**src/rtl/he_pkg.sv**
```systemverilog
// Shared types for the homomorphic-encryption datapath.
// Coefficient/tile typedefs, FSM encoding and default modulus.
package he_pkg;

    localparam int HE_DATA_WIDTH = 64;
    localparam int HE_TILE_WIDTH = 8;

    localparam logic [63:0] DEFAULT_MODULUS = 64'hFFFF_FFFF_0000_0001;

    typedef logic [HE_DATA_WIDTH-1:0] coeff_t;
    typedef coeff_t [HE_TILE_WIDTH-1:0] tile_t;

    typedef enum logic [1:0] {
        ST_IDLE   = 2'd0,
        ST_ACC_C0 = 2'd1,
        ST_ACC_C1 = 2'd2,
        ST_DONE   = 2'd3
    } relin_acc_state_e;

endpackage

```
**src/rtl/relin_accumulator_if.sv**
```systemverilog
// Tile streams and control lines of the relin accumulator.
// master = environment side, slave = accumulator side.
interface relin_acc_if
    import he_pkg::*;
#(
    parameter int DW = HE_DATA_WIDTH,
    parameter int TW = HE_TILE_WIDTH,
    parameter int IW = 3
);
    logic                   start;
    logic                   c1_or_c0;
    logic                   relin_valid;
    logic [TW-1:0][DW-1:0]  relin_tile;
    logic                   base_valid;
    logic                   base_ready;
    logic [TW-1:0][DW-1:0]  base_tile;
    logic                   out_valid;
    logic                   out_ready;
    logic [TW-1:0][DW-1:0]  out_tile;
    logic [IW-1:0]          out_index;
    logic                   out_poly;
    logic                   done;
    logic                   overflow;

    modport master (
        output start, relin_valid, relin_tile,
        output base_valid, base_tile, out_ready,
        input  c1_or_c0, base_ready, out_valid,
        input  out_tile, out_index, out_poly,
        input  done, overflow
    );

    modport slave (
        input  start, relin_valid, relin_tile,
        input  base_valid, base_tile, out_ready,
        output c1_or_c0, base_ready, out_valid,
        output out_tile, out_index, out_poly,
        output done, overflow
    );

endinterface

```
**src/rtl/relin_accumulator_tile_fifo.sv**
```systemverilog
// tile_fifo: small power-of-two FIFO for whole tiles.
// A push while full is dropped unless a pop happens in the same cycle.
module tile_fifo #(
    parameter int DEPTH = 4,
    parameter int WIDTH = 512
) (
    input  logic             clk,
    input  logic             rst_n,
    input  logic             push,
    input  logic             pop,
    input  logic [WIDTH-1:0] din,
    output logic [WIDTH-1:0] dout,
    output logic             full,
    output logic             empty
);
    localparam int AW = $clog2(DEPTH);

    logic [WIDTH-1:0] mem [DEPTH];
    logic [AW:0]      wr_ptr;
    logic [AW:0]      rd_ptr;
    logic             do_push;
    logic             do_pop;

    assign empty   = (wr_ptr == rd_ptr);
    assign full    = (wr_ptr[AW] != rd_ptr[AW]) &&
                     (wr_ptr[AW-1:0] == rd_ptr[AW-1:0]);
    assign do_pop  = pop && !empty;
    assign do_push = push && (!full || do_pop);
    assign dout    = mem[rd_ptr[AW-1:0]];

    // Storage needs no reset; only the pointers define contents.
    always_ff @(posedge clk) begin
        if (do_push) mem[wr_ptr[AW-1:0]] <= din;
    end

    // Pointer bookkeeping with an extra wrap bit for full/empty.
    always_ff @(posedge clk or negedge rst_n) begin
        if (!rst_n) begin
            wr_ptr <= '0;
            rd_ptr <= '0;
        end else begin
            if (do_push) wr_ptr <= wr_ptr + 1'b1;
            if (do_pop)  rd_ptr <= rd_ptr + 1'b1;
        end
    end

endmodule

```
**src/rtl/relin_accumulator.sv**
```systemverilog
// relin_accumulator: adds buffered relin tiles onto c0 then c1 tiles.
// Define RELIN_ACC_MOD_REDUCE_EN for modular instead of wraparound add.
module relin_accumulator
    import he_pkg::*;
#(
    parameter int DATA_WIDTH       = HE_DATA_WIDTH,
    parameter int TILE_WIDTH       = HE_TILE_WIDTH,
    parameter int POLY_LENGTH      = 64,
    parameter int RELIN_FIFO_DEPTH = 4,
    parameter logic [DATA_WIDTH-1:0] MODULUS =
        DATA_WIDTH'(DEFAULT_MODULUS)
) (
    input logic  clk,
    input logic  rst,
    relin_acc_if.slave bus
);
    localparam int TPP = POLY_LENGTH / TILE_WIDTH;
    localparam int IW  = (TPP > 1) ? $clog2(TPP) : 1;
    localparam logic [IW-1:0] LAST_IDX = IW'(TPP - 1);

    localparam logic [1:0] S_IDLE = ST_IDLE;
    localparam logic [1:0] S_C0   = ST_ACC_C0;
    localparam logic [1:0] S_C1   = ST_ACC_C1;
    localparam logic [1:0] S_DONE = ST_DONE;

    typedef logic [TILE_WIDTH-1:0][DATA_WIDTH-1:0] tile_w_t;

    if ((POLY_LENGTH % TILE_WIDTH) != 0 || RELIN_FIFO_DEPTH < 2 ||
        (RELIN_FIFO_DEPTH & (RELIN_FIFO_DEPTH - 1)) != 0 ||
        MODULUS == '0) begin : g_bad_cfg
        $error("relin_accumulator: invalid configuration");
    end

    logic [1:0]    state;
    logic [IW-1:0] cnt;
    logic          busy;
    logic          start_acc;
    logic          join_fire;
    logic          ovf_evt;
    logic          fifo_full;
    logic          fifo_empty;
    tile_w_t       relin_head;
    tile_w_t       sum_tile;
    logic          out_valid_q;
    tile_w_t       out_tile_q;
    logic [IW-1:0] out_index_q;
    logic          out_poly_q;
    logic          overflow_q;

    function automatic logic [DATA_WIDTH-1:0] coeff_add(
        input logic [DATA_WIDTH-1:0] a,
        input logic [DATA_WIDTH-1:0] b
    );
`ifdef RELIN_ACC_MOD_REDUCE_EN
        logic [DATA_WIDTH:0] s;
        s = {1'b0, a} + {1'b0, b};
        if (s >= {1'b0, MODULUS}) s = s - {1'b0, MODULUS};
        return s[DATA_WIDTH-1:0];
`else
        return a + b;
`endif
    endfunction

    tile_fifo #(
        .DEPTH (RELIN_FIFO_DEPTH),
        .WIDTH (TILE_WIDTH * DATA_WIDTH)
    ) u_fifo (
        .clk   (clk),
        .rst_n (rst),
        .push  (bus.relin_valid),
        .pop   (join_fire),
        .din   (bus.relin_tile),
        .dout  (relin_head),
        .full  (fifo_full),
        .empty (fifo_empty)
    );

    assign busy      = (state == S_C0) || (state == S_C1);
    assign start_acc = bus.start && ((state == S_IDLE) || (state == S_DONE));
    assign join_fire = busy && !fifo_empty && bus.base_valid &&
                       (!out_valid_q || bus.out_ready);
    assign ovf_evt   = bus.relin_valid && fifo_full && !join_fire;

    assign bus.base_ready = join_fire;
    assign bus.c1_or_c0   = (state == S_C1);
    assign bus.done       = (state == S_DONE);
    assign bus.out_valid  = out_valid_q;
    assign bus.out_tile   = out_tile_q;
    assign bus.out_index  = out_index_q;
    assign bus.out_poly   = out_poly_q;
    assign bus.overflow   = overflow_q;

    // Coefficient-wise sum of the ciphertext tile and the relin head.
    always_comb begin
        sum_tile = '0;
        for (int i = 0; i < TILE_WIDTH; i++) begin
            sum_tile[i] = coeff_add(bus.base_tile[i], relin_head[i]);
        end
    end

    // Polynomial sequencing: c0 tiles, then c1 tiles, then done.
    always_ff @(posedge clk or negedge rst) begin
        if (!rst) begin
            state <= S_IDLE;
            cnt   <= '0;
        end else if (start_acc) begin
            state <= S_C0;
            cnt   <= '0;
        end else if (join_fire) begin
            if (cnt == LAST_IDX) begin
                cnt <= '0;
                unique case (state)
                    S_C0:    state <= S_C1;
                    default: state <= S_DONE;
                endcase
            end else begin
                cnt <= cnt + 1'b1;
            end
        end
    end

    // Sticky drop flag, cleared when a new ciphertext begins.
    always_ff @(posedge clk or negedge rst) begin
        if (!rst) overflow_q <= 1'b0;
        else      overflow_q <= (overflow_q && !start_acc) || ovf_evt;
    end

    // Output register: loads on join, holds until taken.
    always_ff @(posedge clk or negedge rst) begin
        if (!rst) begin
            out_valid_q <= 1'b0;
            out_tile_q  <= '0;
            out_index_q <= '0;
            out_poly_q  <= 1'b0;
        end else if (join_fire) begin
            out_valid_q <= 1'b1;
            out_tile_q  <= sum_tile;
            out_index_q <= cnt;
            out_poly_q  <= (state == S_C1);
        end else if (bus.out_ready) begin
            out_valid_q <= 1'b0;
        end
    end

endmodule

```
**src/flat_wrapper.sv**
```systemverilog
// flat-port wrapper written by rule: the top's interface ports become plain ports
module relin_accumulator_flat import he_pkg::*;
#(
    parameter int DATA_WIDTH       = HE_DATA_WIDTH,
    parameter int TILE_WIDTH       = HE_TILE_WIDTH,
    parameter int POLY_LENGTH      = 64,
    parameter int RELIN_FIFO_DEPTH = 4,
    parameter logic [DATA_WIDTH-1:0] MODULUS =
        DATA_WIDTH'(DEFAULT_MODULUS)
)
  (clk, rst, bus_start, bus_relin_valid, bus_relin_tile, bus_base_valid, bus_base_tile, bus_out_ready, bus_c1_or_c0, bus_base_ready, bus_out_valid, bus_out_tile, bus_out_index, bus_out_poly, bus_done, bus_overflow);
  relin_acc_if bus_i ();
  input logic clk;
  input logic rst;
  input wire logic [$bits(bus_i.start)-1:0] bus_start;
  input wire logic [$bits(bus_i.relin_valid)-1:0] bus_relin_valid;
  input wire logic [$bits(bus_i.relin_tile)-1:0] bus_relin_tile;
  input wire logic [$bits(bus_i.base_valid)-1:0] bus_base_valid;
  input wire logic [$bits(bus_i.base_tile)-1:0] bus_base_tile;
  input wire logic [$bits(bus_i.out_ready)-1:0] bus_out_ready;
  output wire logic [$bits(bus_i.c1_or_c0)-1:0] bus_c1_or_c0;
  output wire logic [$bits(bus_i.base_ready)-1:0] bus_base_ready;
  output wire logic [$bits(bus_i.out_valid)-1:0] bus_out_valid;
  output wire logic [$bits(bus_i.out_tile)-1:0] bus_out_tile;
  output wire logic [$bits(bus_i.out_index)-1:0] bus_out_index;
  output wire logic [$bits(bus_i.out_poly)-1:0] bus_out_poly;
  output wire logic [$bits(bus_i.done)-1:0] bus_done;
  output wire logic [$bits(bus_i.overflow)-1:0] bus_overflow;
  assign bus_i.start = bus_start;
  assign bus_i.relin_valid = bus_relin_valid;
  assign bus_i.relin_tile = bus_relin_tile;
  assign bus_i.base_valid = bus_base_valid;
  assign bus_i.base_tile = bus_base_tile;
  assign bus_i.out_ready = bus_out_ready;
  assign bus_c1_or_c0 = bus_i.c1_or_c0;
  assign bus_base_ready = bus_i.base_ready;
  assign bus_out_valid = bus_i.out_valid;
  assign bus_out_tile = bus_i.out_tile;
  assign bus_out_index = bus_i.out_index;
  assign bus_out_poly = bus_i.out_poly;
  assign bus_done = bus_i.done;
  assign bus_overflow = bus_i.overflow;
  relin_accumulator #(.DATA_WIDTH(DATA_WIDTH), .TILE_WIDTH(TILE_WIDTH), .POLY_LENGTH(POLY_LENGTH), .RELIN_FIFO_DEPTH(RELIN_FIFO_DEPTH), .MODULUS(MODULUS)) u_core (.clk(clk), .rst(rst), .bus(bus_i));
endmodule
```
**config.mk**
```make
export PLATFORM = asap7
export DESIGN_NAME = relin_accumulator_flat
export DESIGN_NICKNAME = d
export VERILOG_FILES = /design/src/rtl/he_pkg.sv /design/src/rtl/relin_accumulator_if.sv /design/src/rtl/relin_accumulator_tile_fifo.sv /design/src/rtl/relin_accumulator.sv /design/src/flat_wrapper.sv
export SDC_FILE = /design/constraint.sdc
export NUM_CORES = 2
export LEC_CHECK = 0
export ABC_CLOCK_PERIOD_IN_PS = 665
export BUFFER_PORTS_ARGS = -buffer_cell BUFx4_ASAP7_75t_R
export CAP_MARGIN = 20
export CORE_MARGIN = 1
export CORE_UTILIZATION = 57
export CORNER = BC
export CTS_CLUSTER_DIAMETER = 20
export CTS_CLUSTER_SIZE = 24
export DETAILED_ROUTE_END_ITERATION = 8
export PLACE_DENSITY = 0.88
export SKIP_CTS_REPAIR_TIMING = 1
export SYNTH_ARGS = -nofsm -noshare
export SYNTH_HDL_FRONTEND = slang
export SYNTH_SLANG_ARGS = --single-unit
export TNS_END_PERCENT = 1
```
**constraint.sdc**
```tcl
# times in ps, capacitances in fF
create_clock -name clk -period 665 [get_ports clk]
set_clock_uncertainty 20 [all_clocks]
set_input_delay 99.75 -clock clk [delete_from_list [all_inputs] [get_ports clk]]
set_output_delay 99.75 -clock clk [all_outputs]
set_load 2 [all_outputs]
```
==> results.toml <==
[synth]
synth-simple-area-share_pct = 24.2
async_flop_share_pct = 20.5
netlist_instances = 18374
yosysUniqueCellTypes = 52
ys_seq_area_share_pct = 34.6
synth_compound_area_share_pct = 26.8
synthAdderAreaFrac_pct = 2.98
synth_comb_area_leader = "compound AO/OA/AOI/OAI gates"
ys_seq_elements = 2577
synthXorXnorAreaFrac_pct = 5.52
synth_warnings = 1
yosys_most_used_dff = "DFFHQNx1"
synth_area_per_cell_sq_um = 0.125
syn_area_sq_um = 2310

[grt]
top_usage_layer = "M2"
grt_usage_pct = 16.9
gr-total-overflow = 0
use_m2_pct = 36.2
grt_pass1_wl_um = 91700
global_route.usage.m3_pct = 31.9
grtUsagem4_pct = 8.70
grt_max_degree = 177
grt_pass1_vias = 153669

[worst_setup_path]
path_common_cell = "OA211x2"
cp_max_fo = 144
critPathTopFamily = "compound AO/OA/AOI/OAI gates"
crit_required_ps = 732
cp_slowest_cell = "OA211x2"
end_kind = "flop"
start_kind = "flop"
crit_buf_inv = 3
critical-path-max-stage-delay_ps = 65
critical_path_class = "reg2reg"
path_cells = "BUFx6f, BUFx24, BUFx24, OA211x2, OR2x2, XOR2x2, AND4x1, AND2x2, AO221x1, AO221x1, AO21x1, OA211x2, OA211x2"
crit_arrival_ps = 723

[sta]
rsz0062_at_grt = "false"
layout_min_cycle_time_ps = 657
slew_headroom_pct = 6.00
fmax_mhz = 1520
worst_pin_slew_ps = 301
finalSetupViolCount = 0
hold_violations = 0
finalSetupTns_ps = 0
fin_ws_ps = 8.17
period_share_pct = 98.8
drv_slew = 0

[drt]
wirelength_um = 64900
antenna_left = 0
m2_length_um = 19300
drt-wirelength-per-cell_um = 3.01
firstDrtPassIters = 6
wl_m4_um = 12000
drc = 0
wl_m3_um = 30100
vias_per_cell = 8.53
vias = 184312
drtIter0Drc = 5132

[die]
die_area_sq_um = 4300
die_w_um = 65.6
num_rows = 235
start_util_pct = 57.2
die_h_um = 65.6
ioPinCount = 1551
core-area_sq_um = 4030

[cells_and_area]
syn2layout_area_growth_pct = 12.5
drive_above_1_share_pct = 37.6
fin_nets = 21869
antenna_cells = 0

[run]
maxCapViolations = 0

[cts]
cts_tree = "built"
cts_num_sinks = 2577
clock_path_buffers = 4
clk_latency_ps = 113
numCtsBuffers = 121
clk_pin_slew_worst_paths_ps = 15
cts_root_buf = "BUFx16f"
cts-htree-levels = 3

[outcome]
outcome = "finished clean"

[placed_design]
gp_congestion = 0.688
port_buffers = 1550
pre_cts_ws_ps = 94.3
hpwl_um = 50000

[min_path]
min_path_type = "in2reg"
==> layer usage <==
metal | part of all wire (%) | up-vias
M1 | - | 67256
M2 | 30 | 98241
M3 | 46 | 16660
M4 | 19 | 2027
M5 | 5.2 | 118
M6 | 0.23 | 10
M7 | 0.0062 | -
==> through the flow <==
step / instance area (sq um) / instances / hold slack (ps) / utilization, %
2_1_floorplan: 2330 / 18902 / 16.9 / -
3_3_place_gp: 2470 / 20502 / 18.9 / 61.2
3_5_place_dp: 2470 / 20502 / 20.4 / 61.2
4_1_cts: 2530 / 20694 / -49.0 / 62.6
5_1_grt: 2590 / 21607 / -0.805 / 64.3
6_report: 2590 / 21607 / 2.10 / 64.3
==> area by class of cell <==
type	instances	area, sq um
Inverter	1480	64.9
Clock inverter	4	1.02
Fill cell	18559	1440
Tie cell	529	23.1
Sequential cell	2577	798
Clock buffer	188	57.3
Multi-Input combinational cell	13372	1370
Timing Repair Buffer	2750	257
Tap cell	707	20.6
==> cells in the final DEF (no fill, tap or decap), types with 426 or more instances in the layout <==
cell type,n
OA211x2,1034
AND4x1,426
NAND2x1,1052
XOR2x2,618
OR2x2,580
NOR2x1,2103
OA21x2,486
MAJx2,511
AND2x2,1232
INVx1,1477
DFFASRHQNx1,529
AO21x1,3360
BUFx2,976
BUFx4,1549
DFFHQNx1,2048
TIEHIx1,529
==> Yosys cell counts (34+ instances only) <==
master	count	area share, %
AND3x1	366	1.4
NAND2x1	1052	4.0
OA211x2	1034	5.2
AND2x2	1234	4.7
OR4x1	78	0.35
AO211x2	36	0.36
BUFx2	853	2.7
AO31x2	198	2.0
AO21x1	3360	13
AO32x1	34	0.17
OAI21x1	276	1.4
XOR2x2	618	4.3
OR2x2	580	2.2
DFFHQNx1	2048	26
OA21x2	486	2.2
AOI211x1	41	0.31
NOR2x1	2103	8.0
AOI21x1	70	0.35
AND4x1	426	1.9
INVx1	1478	2.8
DFFASRHQNx1	529	8.7
XNOR2x2	171	1.2
AO221x1	180	1.1
OR3x1	275	1.0
BUFx3	76	0.29
MAJx2	511	2.9
==> worst paths after layout <==
check	from	endpoint	slack, ps	cells after the start
min in group asynchronous	rst	u_core.bus.out_tile[209]	12	3
max reg2reg	u_core.u_fifo.rd_ptr[1]	u_core.bus.out_tile[61]	8	13
max in group asynchronous	rst	u_core.bus.out_tile[500]	423	5
min	bus_relin_tile[315]	u_core.u_fifo.mem[3][315]	2	2
max	u_core.u_fifo.rd_ptr[1]	u_core.bus.out_tile[61]	8	13
min reg2reg	u_core.bus.out_tile[0]	u_core.bus.out_tile[0]	21	1
==> registers in the layout, indices dropped and copies added (netlist names) <==
signal and flops:
u_core.cnt 3, u_core.u_fifo.wr_ptr 3, u_core.u_fifo.mem 2048, u_core.u_fifo.rd_ptr 3
u_core.state 2, u_core.bus.out_index 3, u_core.bus.out_tile 512, u_core.bus.out_poly 1
u_core.bus.out_valid 1, u_core.bus.overflow 1
==> cells by family (layout without fill, tap and decap cells) <==
logic type | count (synthesis) | count (layout)
AOI/OAI and AO/OA | 5840 | 5840
xor gates and xnor gates | 793 | 793
adders and majority gates | 519 | 519
buffers and inverters | 2424 | 4422
DFF | 2577 | 2577
other | 1 | 529
and+or+nand+nor | 6220 | 6220
Power is left out: the tool's default activity adds up to more than one toggle a clock period on the data nets, which glitch-free logic cannot reach.
